$ cat config.mk
export PLATFORM = asap7
export DESIGN_NAME = pdm_mic_ctrl
export DESIGN_NICKNAME = d
export VERILOG_FILES = /design/src/rtl/pdm_pkg.sv /design/src/rtl/pdm_clkgen.sv /design/src/rtl/pdm_mic_ctrl.sv
export SDC_FILE = /design/constraint.sdc
export NUM_CORES = 1
export LEC_CHECK = 0
export BUFFER_PORTS_ARGS = -buffer_cell BUFx2_ASAP7_75t_R
export CAP_MARGIN = 30
export CORE_MARGIN = 1
export CORE_UTILIZATION = 50
export CORNER = BC
export CTS_CLUSTER_DIAMETER = 8
export DETAILED_ROUTE_END_ITERATION = 8
export HOLD_SLACK_MARGIN = 5.0
export PLACE_DENSITY = 0.74
export RECOVER_POWER = 100
export SLEW_MARGIN = 20
export SYNTH_ARGS = -nofsm -noshare
export SYNTH_HDL_FRONTEND = slang
export SYNTH_SLANG_ARGS = --single-unit
$ cat constraint.sdc
# times in ps, capacitances in fF
create_clock -name clk -period 210 [get_ports clk]
set_clock_uncertainty 20 [all_clocks]
set_input_delay 42 -clock clk [delete_from_list [all_inputs] [get_ports clk]]
set_output_delay 42 -clock clk [all_outputs]
set_load 10 [all_outputs]
$ cat src/rtl/pdm_pkg.sv
// pdm_pkg: shared definitions for the PDM microphone / PWM amplifier path.
//   - pdm_state_e  : sequencer states (IDLE, WAKE, RUN, DRAIN)
//   - *_DEF        : default divider, settle and window sizes
package pdm_pkg;

  // 100 MHz / (2*16) = 3.125 MHz mic bit clock
  localparam int DIV_HALF_DEF = 16;
  // sclk periods discarded while the mic powers up
  localparam int SETTLE_DEF   = 1024;
  // samples per ones-density window
  localparam int WINDOW_DEF   = 64;

  typedef enum logic [1:0] {
    ST_IDLE  = 2'd0,
    ST_WAKE  = 2'd1,
    ST_RUN   = 2'd2,
    ST_DRAIN = 2'd3
  } pdm_state_e;

endpackage

$ cat src/rtl/pdm_clkgen.sv
// pdm_clkgen: mic bit-clock generator.
// Ports:
//   clk, rst_n : system clock, async active-low reset
//   i_en       : advance the divider
//   i_clr      : hold divider and sclk at 0 (wins over i_en)
//   o_sclk     : registered 50% duty bit clock
//   o_rise     : high for the first clk cycle of every sclk high phase
//   o_strobe   : high on the last clk cycle before the sclk falling edge
module pdm_clkgen
  import pdm_pkg::*;
#(
  parameter int DIV_HALF = DIV_HALF_DEF
) (
  input  logic clk,
  input  logic rst_n,
  input  logic i_en,
  input  logic i_clr,
  output logic o_sclk,
  output logic o_rise,
  output logic o_strobe
);

  localparam int DW = (DIV_HALF > 1) ? $clog2(DIV_HALF) : 1;
  localparam logic [DW-1:0] DIV_LAST = DW'(DIV_HALF - 1);

  logic [DW-1:0] r_div;
  logic          r_sclk;
  logic          r_rise;
  logic          w_wrap;

  assign w_wrap = (r_div == DIV_LAST);

  // Divider, sclk toggle on wrap, and registered rising-edge marker
  always_ff @(posedge clk or negedge rst_n) begin
    if (!rst_n) begin
      r_div  <= '0;
      r_sclk <= 1'b0;
      r_rise <= 1'b0;
    end else if (i_clr) begin
      r_div  <= '0;
      r_sclk <= 1'b0;
      r_rise <= 1'b0;
    end else if (i_en) begin
      // sclk goes high on this edge exactly when we wrap from the low phase
      r_rise <= w_wrap & ~r_sclk;
      if (w_wrap) begin
        r_div  <= '0;
        r_sclk <= ~r_sclk;
      end else begin
        r_div  <= r_div + DW'(1);
      end
    end else begin
      r_rise <= 1'b0;
    end
  end

  assign o_sclk   = r_sclk;
  assign o_rise   = r_rise;
  assign o_strobe = r_sclk & w_wrap;

endmodule

$ cat src/rtl/pdm_mic_ctrl.sv
// pdm_mic_ctrl: PDM mic / PWM amp sequencer.
// Generates sclk, keeps the amp in shutdown during mic settling, then forwards
// sampled PDM bits to the amp and reports ones-density per window. Stop
// requests during capture drain at the next window boundary.
// Ports:
//   clk, rst_n       : 100 MHz system clock, async active-low reset
//   start, stop      : one-cycle requests (stop wins when both in IDLE)
//   lr_sel           : mic L/R select, latched on accepted start -> ncs
//   sdata            : PDM data from mic
//   sclk             : mic bit clock
//   ampSD, anout     : amplifier enable and PWM audio
//   busy             : any state but IDLE
//   pcm_valid        : one-cycle pulse per completed window
//   pcm_count        : ones counted in the last completed window
module pdm_mic_ctrl
  import pdm_pkg::*;
#(
  parameter int DIV_HALF = DIV_HALF_DEF,
  parameter int SETTLE   = SETTLE_DEF,
  parameter int WINDOW   = WINDOW_DEF
) (
  input  logic                         clk,
  input  logic                         rst_n,
  input  logic                         start,
  input  logic                         stop,
  input  logic                         lr_sel,
  input  logic                         sdata,
  output logic                         sclk,
  output logic                         ncs,
  output logic                         ampSD,
  output logic                         anout,
  output logic                         busy,
  output logic                         pcm_valid,
  output logic [$clog2(WINDOW+1)-1:0]  pcm_count
);

  localparam int CW = $clog2(WINDOW + 1);
  localparam int NW = $clog2(WINDOW);
  localparam int SW = $clog2(SETTLE + 1);
  localparam logic [NW-1:0] SMP_LAST    = NW'(WINDOW - 1);
  localparam logic [SW-1:0] SETTLE_LAST = SW'(SETTLE - 1);

  pdm_state_e    r_state;
  pdm_state_e    w_state_nxt;
  logic          w_start_acc;
  logic          w_active;
  logic          w_take;
  logic          w_rise;
  logic          w_strobe;
  logic          w_clk_clr;
  logic          w_clk_en;
  logic [CW-1:0] w_sum;

  logic          r_ncs;
  logic          r_amp;
  logic          r_anout;
  logic          r_busy;
  logic          r_pcm_valid;
  logic [CW-1:0] r_pcm_count;
  logic [CW-1:0] r_acc;
  logic [NW-1:0] r_scnt;
  logic [SW-1:0] r_settle;

  assign w_start_acc = (r_state == ST_IDLE) & start & ~stop;
  assign w_active    = (r_state == ST_RUN) | (r_state == ST_DRAIN);
  assign w_take      = w_active & w_strobe;
  assign w_sum       = r_acc + CW'(sdata);

  // Divider runs from the cycle start is accepted so the first sclk rise
  // lands DIV_HALF cycles later; it is cleared on the way into IDLE.
  assign w_clk_clr = (w_state_nxt == ST_IDLE);
  assign w_clk_en  = (r_state != ST_IDLE) | w_start_acc;

  pdm_clkgen #(
    .DIV_HALF (DIV_HALF)
  ) u_clkgen (
    .clk      (clk),
    .rst_n    (rst_n),
    .i_en     (w_clk_en),
    .i_clr    (w_clk_clr),
    .o_sclk   (sclk),
    .o_rise   (w_rise),
    .o_strobe (w_strobe)
  );

  // Next-state logic for the capture sequencer
  always_comb begin
    w_state_nxt = r_state;
    case (r_state)
      ST_IDLE: begin
        if (w_start_acc) w_state_nxt = ST_WAKE;
        else             w_state_nxt = ST_IDLE;
      end
      ST_WAKE: begin
        if (stop)                                   w_state_nxt = ST_IDLE;
        else if (w_rise && (r_settle == SETTLE_LAST)) w_state_nxt = ST_RUN;
        else                                        w_state_nxt = ST_WAKE;
      end
      ST_RUN: begin
        if (stop) w_state_nxt = ST_DRAIN;
        else      w_state_nxt = ST_RUN;
      end
      ST_DRAIN: begin
        // leave once the window in flight has published its count
        if (r_pcm_valid) w_state_nxt = ST_IDLE;
        else             w_state_nxt = ST_DRAIN;
      end
      default: w_state_nxt = ST_IDLE;
    endcase
  end

  // State register and registered status / amplifier outputs
  always_ff @(posedge clk or negedge rst_n) begin
    if (!rst_n) begin
      r_state <= ST_IDLE;
      r_busy  <= 1'b0;
      r_amp   <= 1'b0;
      r_anout <= 1'b0;
      r_ncs   <= 1'b0;
    end else begin
      r_state <= w_state_nxt;
      r_busy  <= (w_state_nxt != ST_IDLE);
      r_amp   <= (w_state_nxt == ST_RUN) | (w_state_nxt == ST_DRAIN);
      if (w_state_nxt == ST_IDLE) r_anout <= 1'b0;
      else if (w_take)            r_anout <= sdata;
      if (w_start_acc) r_ncs <= lr_sel;
    end
  end

  // Settle counter: sclk rising edges seen while in WAKE
  always_ff @(posedge clk or negedge rst_n) begin
    if (!rst_n) begin
      r_settle <= '0;
    end else if (r_state != ST_WAKE) begin
      r_settle <= '0;
    end else if (w_rise) begin
      r_settle <= r_settle + SW'(1);
    end
  end

  // Window accumulator, sample counter and density report
  always_ff @(posedge clk or negedge rst_n) begin
    if (!rst_n) begin
      r_acc       <= '0;
      r_scnt      <= '0;
      r_pcm_count <= '0;
      r_pcm_valid <= 1'b0;
    end else begin
      r_pcm_valid <= 1'b0;
      if (!w_active) begin
        r_acc  <= '0;
        r_scnt <= '0;
      end else if (w_take) begin
        if (r_scnt == SMP_LAST) begin
          r_pcm_count <= w_sum;
          r_pcm_valid <= 1'b1;
          r_acc       <= '0;
          r_scnt      <= '0;
        end else begin
          r_acc  <= w_sum;
          r_scnt <= r_scnt + NW'(1);
        end
      end
    end
  end

  assign ncs       = r_ncs;
  assign ampSD     = r_amp;
  assign anout     = r_anout;
  assign busy      = r_busy;
  assign pcm_valid = r_pcm_valid;
  assign pcm_count = r_pcm_count;

endmodule

==> results of run 1 <==
-- cell usage after synthesis --
cell / count
AO31x2: 1
OAI21x1: 6
OR4x1: 4
OR3x1: 13
XNOR2x2: 7
BUFx2: 5
OR5x1: 4
AO21x1: 8
AND2x2: 14
NAND2x1: 13
OR2x2: 6
AOI211x1: 2
INVx1: 25
AND3x1: 23
NOR2x1: 6
OA211x2: 5
OA22x2: 3
INVx3: 1
AO21x2: 5
AND4x1: 3
BUFx3: 2
AND5x1: 1
OA21x2: 4
BUFx4f: 1
AO32x1: 1
DFFASRHQNx1: 43
AO221x1: 1
XOR2x2: 5
TIEHIx1: 1
-- worst paths after layout --
check,from,endpoint,slack (ps),cells after the start
hold reg to reg,r_settle[10],ampSD,28,1
setup reg to reg,u_clkgen.r_div[1],r_acc[3],5,5
hold / removal,rst_n,busy,3,1
min in group clk,start,ncs,9,3
max in group asynchronous,rst_n,r_settle[8],138,1
setup / recovery,u_clkgen.r_div[1],r_acc[3],5,5
-- kinds of logic (layout without fill, tap and decap cells) --
family / Yosys count / count (layout)
other cells: 1 / 43
simple gates: 87 / 87
buf+inv: 34 / 75
compound gates: 36 / 36
xor+xnor: 12 / 12
flops: 43 / 43
-- flip-flops by register name, summed over array words and instances, names as in the netlist --
| name | cells |
|---|---|
| u_clkgen.o_rise | 1 |
| r_state | 1 |
| u_clkgen.o_sclk | 1 |
| r_scnt | 6 |
| pcm_valid | 1 |
| r_acc | 7 |
| ampSD | 1 |
| pcm_count | 7 |
| ncs | 1 |
| busy | 1 |
| r_settle | 11 |
| u_clkgen.r_div | 4 |
| anout | 1 |
-- cell type report --
| class | instances | share of cell area (%) |
|---|---|---|
| inverters | 26 | 3.09 |
| well taps | 58 | 4.31 |
| clock inverters | 1 | 0.223 |
| multi-input cells | 135 | 35.8 |
| clock buffers | 7 | 1.71 |
| repair buffers | 41 | 8.52 |
| tie cells | 43 | 4.80 |
| flip-flops and latches | 43 | 41.6 |
-- through the flow --
step	cell area (um^2)	setup slack [ps]	utilization [%]	hold slack (ps)	power [W]
2_1_floorplan	34.0	0.522	-	5.10	0.000222
3_3_place_gp	38.2	7.81	61.4	27.6	0.000237
3_5_place_dp	38.2	3.80	61.4	26.3	0.000238
4_1_cts	39.1	2.72	63.0	5.69	0.000410
5_1_grt	39.2	-0.560	63.1	5.42	0.000421
6_report	39.2	5.26	63.1	3.05	0.000407
-- power by group through the flow --
stage | combinational (W) | clock, W | sequential, W
after detailed placement | 0.0000498 | 0 | 0.000188
after global placement | 0.0000496 | 0 | 0.000188
after floorplan | 0.0000338 | 0 | 0.000189
final | 0.0000508 | 0.000174 | 0.000182
after global routing | 0.0000534 | 0.000185 | 0.000182
after CTS | 0.0000506 | 0.000178 | 0.000182
-- layer usage --
layer / track usage [%] / routed length (um)
M2: 14.0 / 186
M7: 0 / 0
M3: 14.2 / 254
M6: 0 / 0
M4: 2.24 / 53
M5: 1.74 / 11
-- repair_timing --
item,CTS,global route
resized for setup,2,1
hold buffers,2,0
setup buffers,0,1
endpoints found under the setup margin,2,6
hold endpoints to repair,1,0
==> impl_metrics.json, run 1 <==
{
  "place_congestion": 0.536,
  "outcome": "completed",
  "crit_family": "simple AND/OR/NAND/NOR gates",
  "ant_nets": 0,
  "fin_crit_ps": 205,
  "fin_cells": 354,
  "vias": 2170,
  "irDropWorstVdd_mv": 3.31,
  "routedWlPerCell_um": 1.43,
  "criticalPathCategory": "reg -> reg",
  "swShare_pct": 34.1,
  "finalSetupViolations": 0,
  "grt_max_degree": 44,
  "cpMaxStageDelayCell": "DFFASRHQNx1",
  "critPathArrivalTime_ps": 213,
  "register_area_um2": 16.3,
  "power_frac_clock_pct": 42.8,
  "cts-buffers-inserted": 5,
  "ys_types": 29,
  "cp_num_buf_inv": 1,
  "clock_latency_ps": 40,
  "die_h_um": 10.0,
  "grt_first_pass_wirelength_um": 868,
  "synthXorXnorAreaFrac_pct": 5.99,
  "synth_comb_area_leader": "simple AND/OR/NAND/NOR gates",
  "dp.cells": 343,
  "dpl.hpwl_um": 382,
  "wirelength_um": 506,
  "path_cells": "OR5x1, BUFx3, NAND2x1, AO21x1, OA211x2",
  "drv_slew": 0,
  "tightest_slew_ps": 136,
  "synth_cells": 213,
  "htreeDepth": 2,
  "drcViolationCount": 0,
  "fillers": 345,
  "first_pass_iters": 4,
  "fin_crit_sh_pct": 97.5,
  "syn_area_per_cell_um2": 0.151,
  "synthTopCellsByArea": "DFFASRHQNx1, AND3x1, AND2x2",
  "die_x_um": 10.0,
  "yosys_warnings": 1,
  "yosys_register_bits": 43,
  "port_buffers": 18,
  "cts_sinks": 43,
  "grt_pass1_vias": 2063,
  "path_clk_slew_ps": 28,
  "slowest_delay_ps": 46,
  "final_cell_mix": "DFFASRHQNx1, TIEHIx1, BUFx2",
  "rsz0062_at_grt": "true",
  "min_path_type": "in -> async",
  "intPower_w": 0.000268,
  "multi_input_area_um2": 14.0,
  "finalHoldViolCount": 0,
  "synth_area_um2": 32.1,
  "tritoncts": "done",
  "p_comb_share_pct": 12.5,
  "max-clock-path-buffers": 2,
  "die_area_um2": 100,
  "fin_nets": 301,
  "syn2layout_area_growth_pct": 22.0,
  "drive_above_1_share_pct": 34.5,
  "coreArea_um2": 62.2,
  "grtUsageTotal_pct": 6.63,
  "setup_tns_ps": 0,
  "io_pins": 19,
  "p_sw_w": 0.000139,
  "diodes": 0,
  "powerDensity_mw_per_mm2": 10400,
  "synth_top_area_cell": "DFFASRHQNx1",
  "maxSlewHeadroom_pct": 57.5,
  "synth_fa_ha_area_share_pct": 0,
  "critPathCaptureType": "flop",
  "cap_violations": 0,
  "seqPwrFrac_pct": 44.7,
  "yosysTopAreaCellShare_pct": 50.7,
  "synth-compound-area-share_pct": 13.0,
  "rows": 29,
  "ys_seq_area_share_pct": 50.7,
  "cts_root_buf": "BUFx2",
  "worstPathRequired_ps": 218,
  "timing.fmax_mhz": 4880,
  "startpoint_type": "flop",
  "start_util_pct": 51.7,
  "crit_fanout": 9,
  "first_iter_violations": 43,
  "synth-simple-area-share_pct": 24.5,
  "via_per_inst": 6.13,
  "grt.overflow.total": 0,
  "leakage_nw": 19.9
}
(Power assumes the default switching activity.)
==> inputs of run 2 (changes only) <==
--- a/config.mk
+++ b/config.mk
@@ -5,12 +5,13 @@
 export SDC_FILE = /design/constraint.sdc
 export NUM_CORES = 1
 export LEC_CHECK = 0
+export ABC_AREA = 0
 export BUFFER_PORTS_ARGS = -buffer_cell BUFx2_ASAP7_75t_R
 export CAP_MARGIN = 30
 export CORE_MARGIN = 1
 export CORE_UTILIZATION = 50
 export CORNER = BC
-export CTS_CLUSTER_DIAMETER = 8
+export CTS_CLUSTER_DIAMETER = 15
 export DETAILED_ROUTE_END_ITERATION = 8
 export HOLD_SLACK_MARGIN = 5.0
 export PLACE_DENSITY = 0.74
@@ -18,4 +19,6 @@
 export SLEW_MARGIN = 20
 export SYNTH_ARGS = -nofsm -noshare
 export SYNTH_HDL_FRONTEND = slang
+export SYNTH_HIERARCHICAL = 1
+export SYNTH_MINIMUM_KEEP_SIZE = 0
 export SYNTH_SLANG_ARGS = --single-unit
==> impl_metrics.json, run 2 <==
{
  "min_from": "start",
  "final_core_util_pct": 64.2,
  "die_h_um": 10.2,
  "fin_crit_ps": 214,
  "slowest_delay_ps": 46,
  "grt_first_pass_wirelength_um": 898,
  "die_area_um2": 104,
  "grt_max_degree": 35,
  "cts_root_buf": "BUFx2",
  "grtUsageTotal_pct": 6.86,
  "coreArea_um2": 66.0,
  "criticalPathCategory": "reg -> reg",
  "clock_latency_ps": 41,
  "startpoint_type": "flop",
  "leakage_nw": 23.1,
  "fin_crit_sh_pct": 102,
  "synth_top_area_cell": "DFFASRHQNx1",
  "reg2regPathDepth": 7,
  "path_cells": "OR4x2, NOR2x2, INVx3, OR4x1, BUFx6f, INVx6, AO31x2",
  "syn2layout_area_growth_pct": 26.4,
  "async_flop_share_pct": 100,
  "drcViolationCount": 0,
  "wirelength_um": 554,
  "ys_types": 33,
  "powerDensity_mw_per_mm2": 13300,
  "synthTopCellsByArea": "DFFASRHQNx1, OR3x1, XOR2x2",
  "cpMaxStageDelayCell": "DFFASRHQNx1",
  "wl_m3_um": 290,
  "yosys_warnings": 33,
  "maxSlewHeadroom_pct": 65.0,
  "rows": 30,
  "ys_seq_area_share_pct": 48.6,
  "ant_nets": 0,
  "hold_depth": 3,
  "finalSetupViolations": 10,
  "final_cell_mix": "DFFASRHQNx1, TIEHIx1, BUFx3",
  "r2r-end": "pcm_count[6]",
  "io_pins": 19,
  "power_frac_clock_pct": 33.7,
  "p_sw_w": 0.000210,
  "critPathCaptureType": "flop",
  "vias": 2281,
  "crit_fanout": 7,
  "max-clock-path-buffers": 2,
  "tritoncts": "done",
  "power_w": 0.000565,
  "reg2reg_setup_slack_ps": -4,
  "synth_cells": 222,
  "final_cell_area_um2": 42.4,
  "post-synth-top-count-cell": "DFFASRHQNx1",
  "intPower_w": 0.000355,
  "syn_area_per_cell_um2": 0.151,
  "synth_area_um2": 33.6,
  "dpl.hpwl_um": 418,
  "rsz0062_at_grt": "true",
  "outcome": "finished, violations left",
  "setup_slack_ps": -3.89,
  "yosys_register_bits": 43,
  "fin_nets": 327,
  "grt.overflow.total": 0,
  "hold_end": "ncs",
  "routedWlPerCell_um": 1.45,
  "critPathArrivalTime_ps": 222,
  "min_path_type": "in -> reg",
  "grt_pass1_vias": 2070,
  "htreeDepth": 2,
  "cap_violations": 0,
  "path_clk_slew_ps": 28,
  "drv_slew": 0,
  "ys.flop_type": "DFFASRHQNx1",
  "finalHoldViolCount": 0,
  "start_util_pct": 50.8,
  "seqPwrFrac_pct": 37.1,
  "worstPathRequired_ps": 218,
  "yosysTopAreaCellShare_pct": 48.6,
  "cp_num_buf_inv": 3,
  "m2Wirelength_um": 207,
  "regMostFlops": "r_settle",
  "ys_top_cells_by_count": "DFFASRHQNx1, INVx1, OR3x1",
  "largest_reg_flops": 11,
  "place_congestion": 0.528,
  "place_area_um2": 40.5,
  "cts-buffers-inserted": 5,
  "r2r_start": "u_clkgen/r_div[3]",
  "port_buffers": 18,
  "first_pass_iters": 3,
  "diodes": 0,
  "p_comb_share_pct": 29.2,
  "irDropWorstVdd_mv": 4.55,
  "drive_above_1_share_pct": 38.8,
  "cts_sinks": 43,
  "first_iter_violations": 35,
  "via_per_inst": 5.97,
  "crit_family": "simple AND/OR/NAND/NOR gates",
  "swShare_pct": 37.1,
  "tightest_slew_ps": 112,
  "timing.fmax_mhz": 4680,
  "m4_length_um": 45,
  "violations": "negative setup slack",
  "setup_tns_ps": -16.9,
  "die_x_um": 10.2
}
## run 2: final cells by class
cell class / instances / area, um^2
flip-flops and latches: 43 / 16.3
clock buffers: 7 / 0.773
tie cells: 43 / 1.88
multi-input cells: 139 / 15.3
repair buffers: 58 / 4.87
inverters: 31 / 1.53
clock inverters: 1 / 0.0729
well taps: 60 / 1.75
fillers: 348 / 23.6
## run 2: how the worst max path moves through the flow
stage,from,endpoint,slack (ps),cells past startpoint
2_1_floorplan,u_clkgen/r_div[0],r_acc[2],-22,6
3_3_place_gp,u_clkgen/r_div[3],pcm_count[6],-0.2,7
3_5_place_dp,u_clkgen/r_div[3],pcm_count[6],-3,7
4_1_cts,u_clkgen/r_div[1],pcm_count[6],-6,7
5_1_grt,u_clkgen/r_div[3],r_acc[2],-8,6
6_report,u_clkgen/r_div[3],pcm_count[6],-4,7
## run 2: cells by family after synthesis
kind of cell,synth area share (%)
and+or+nand+nor,22.5
AOI/OAI and AO/OA,15.9
DFF,48.6
buffers and inverters,6.08
xor gates and xnor gates,6.69
other,0.261
## run 2: routing by layer
metal / global-route usage [%] / vias to the layer above / share of wire [%]
M4: 2.42 / 11 / 8.1
M1: - / 908 / -
M5: 1.43 / 0 / 1.8
M3: 14.1 / 99 / 52
M6: 0 / 0 / 0
M2: 15.5 / 1263 / 37
M7: 0 / - / 0
## run 2: worst reg2reg max path: stages, from the launching register on
cell and delay (ps):
DFFASRHQNx1 46, OR4x2 37, NOR2x2 15, INVx3 10, OR4x1 30, BUFx6f 19
INVx6 8, AO31x2 16
## run 2: repair_timing
action | 4_1_cts | 5_1_grt
setup buffers | 3 | 4
setup endpoints to repair | 12 | 18
hold endpoints to repair | 10 | 0
resized for setup | 5 | 2
cloned | 1 | 0
pin swaps | 5 | 7
hold buffers | 5 | 0
## run 2: power by group through the flow
stage,registers [W],logic (W),clock network [W]
detailed placement,0.000216,0.000160,0
global placement,0.000216,0.000158,0
global route,0.000211,0.000172,0.000200
finish,0.000210,0.000165,0.000190
CTS,0.000210,0.000162,0.000191
floorplan,0.000219,0.000120,0
## run 2: metrics by stage
step | hold slack (ps) | setup slack (ps) | std cells
CTS | 9.16 | -5.64 | 378
finish | 9.08 | -3.89 | 382
global placement | 17.8 | -0.208 | 361
detailed placement | 21.2 | -2.62 | 361
floorplan | 5.10 | -22.0 | 263
global route | 8.37 | -7.97 | 382
==> inputs of run 3 (changes only) <==
--- a/config.mk
+++ b/config.mk
@@ -14,8 +14,9 @@
 export CTS_CLUSTER_DIAMETER = 15
 export DETAILED_ROUTE_END_ITERATION = 8
 export HOLD_SLACK_MARGIN = 5.0
-export PLACE_DENSITY = 0.74
+export PLACE_DENSITY = 0.83
 export RECOVER_POWER = 100
+export SKIP_CTS_REPAIR_TIMING = 1
 export SLEW_MARGIN = 20
 export SYNTH_ARGS = -nofsm -noshare
 export SYNTH_HDL_FRONTEND = slang
==> impl_metrics.json, run 3 (synthesized netlist as in run 2, its figures left out) <==
{
  "outcome": "finished, violations left",
  "violations": "negative setup slack",
  "tightest_slew_ps": 137,
  "drcViolationCount": 0,
  "wirelength_um": 528,
  "fin_nets": 320,
  "finalSetupViolations": 13,
  "final_cell_mix": "DFFASRHQNx1, TIEHIx1, BUFx2",
  "cts-buffers-inserted": 5,
  "drive_above_1_share_pct": 37.8,
  "fin_crit_ps": 217,
  "first_pass_iters": 3,
  "finalHoldViolCount": 0,
  "holdWs_ps": 12.5,
  "first_iter_violations": 53,
  "hold_depth": 4,
  "dp.cells": 359,
  "maxSlewHeadroom_pct": 57.1,
  "m4_length_um": 54,
  "irDropWorstVdd_mv": 3.46,
  "syn2layout_area_growth_pct": 24.7,
  "start_util_pct": 50.8,
  "routedWlPerCell_um": 1.41,
  "grt_max_degree": 44,
  "crit_end": "r_acc[2]",
  "port_buffers": 18,
  "m2Wirelength_um": 195,
  "critPathCaptureType": "flop",
  "min_path_type": "in -> reg",
  "criticalPathCategory": "reg -> reg",
  "routed.top_layer": "M5",
  "htreeDepth": 2,
  "coreArea_um2": 66.0,
  "power_w": 0.000554,
  "r2r_start": "u_clkgen/r_div[3]",
  "cts_sinks": 43,
  "crit_fanout": 4,
  "io_pins": 19,
  "wl_m3_um": 267,
  "vias": 2266,
  "drv_slew": 0,
  "clock_latency_ps": 41,
  "ant_nets": 0,
  "grt_pass1_vias": 2075,
  "via_per_inst": 6.04,
  "rsz0062_at_grt": "true",
  "worstPathRequired_ps": 218,
  "dpl.hpwl_um": 398,
  "tritoncts": "done",
  "largest_reg_flops": 11,
  "cap_violations": 0,
  "die_area_um2": 104,
  "setup_tns_ps": -53.8,
  "cts_root_buf": "BUFx2",
  "timing.fmax_mhz": 4600,
  "max-clock-path-buffers": 2,
  "grtUsageTotal_pct": 6.71,
  "reg2regPathDepth": 6,
  "pre_cts_ws_ps": -3.62,
  "reg2reg_setup_slack_ps": -7,
  "place_congestion": 0.533,
  "grt_first_pass_wirelength_um": 891,
  "startpoint_type": "flop",
  "path_clk_slew_ps": 31,
  "startpoint": "u_clkgen/r_div[3]",
  "diodes": 0,
  "regMostFlops": "r_settle",
  "grt.overflow.total": 0,
  "die_h_um": 10.2,
  "fin_crit_sh_pct": 104,
  "critPathArrivalTime_ps": 225,
  "leakage_nw": 22.4,
  "r2r-end": "r_acc[2]",
  "die_x_um": 10.2,
  "rows": 30,
  "setup_slack_ps": -7.38,
  "fin_cells": 375,
  "powerDensity_mw_per_mm2": 13200
}
==> run 3: critical path: stages (launching register included) <==
cell and delay (ps):
DFFASRHQNx1 48, OR4x2 37, NOR2x2 15, NOR2x2 11, OR4x1 28, XOR2x2 26, AND3x1 17
==> run 3: layout make-up <==
cell class                      count  area [um^2]
Fill cell                         340         24.2
Sequential cell                    43         16.3
Multi-Input combinational cell    139         15.3
Timing Repair Buffer               51         4.30
Tie cell                           43         1.88
Tap cell                           60         1.75
Inverter                           31         1.53
Clock buffer                        6        0.598
Clock inverter                      2        0.175
==> run 3: power by group <==
part,total (W),leakage [nW],internal [W],switching [W]
sequential,0.000210,4.35,0.000198,0.0000123
combinational,0.000163,17.4,0.0000666,0.0000962
clock,0.000180,0.576,0.0000719,0.000108
total,0.000554,22.4,0.000337,0.000217
==> run 3: how the worst min path moves through the flow <==
stage	start	end	slack, ps
finish	stop	ampSD	13
CTS	lr_sel	ncs	-10
global route	stop	ampSD	11
detailed placement	r_settle[9]	r_settle[9]	19
floorplan	rst_n	ampSD	5
global placement	r_settle[9]	r_settle[9]	18
==> run 3: layer usage <==
metal / up-vias / global-route usage [%]
M7: - / 0
M1: 894 / -
M5: 0 / 1.81
M6: 0 / 0
M4: 15 / 2.30
M2: 1245 / 15.2
M3: 112 / 13.5
==> run 3: through the flow <==
stage	area, um^2	utilization [%]
2_1_floorplan	35.5	-
3_3_place_gp	40.2	60.9
3_5_place_dp	40.2	60.9
4_1_cts	41.0	62.1
5_1_grt	41.8	63.4
6_report	41.8	63.4
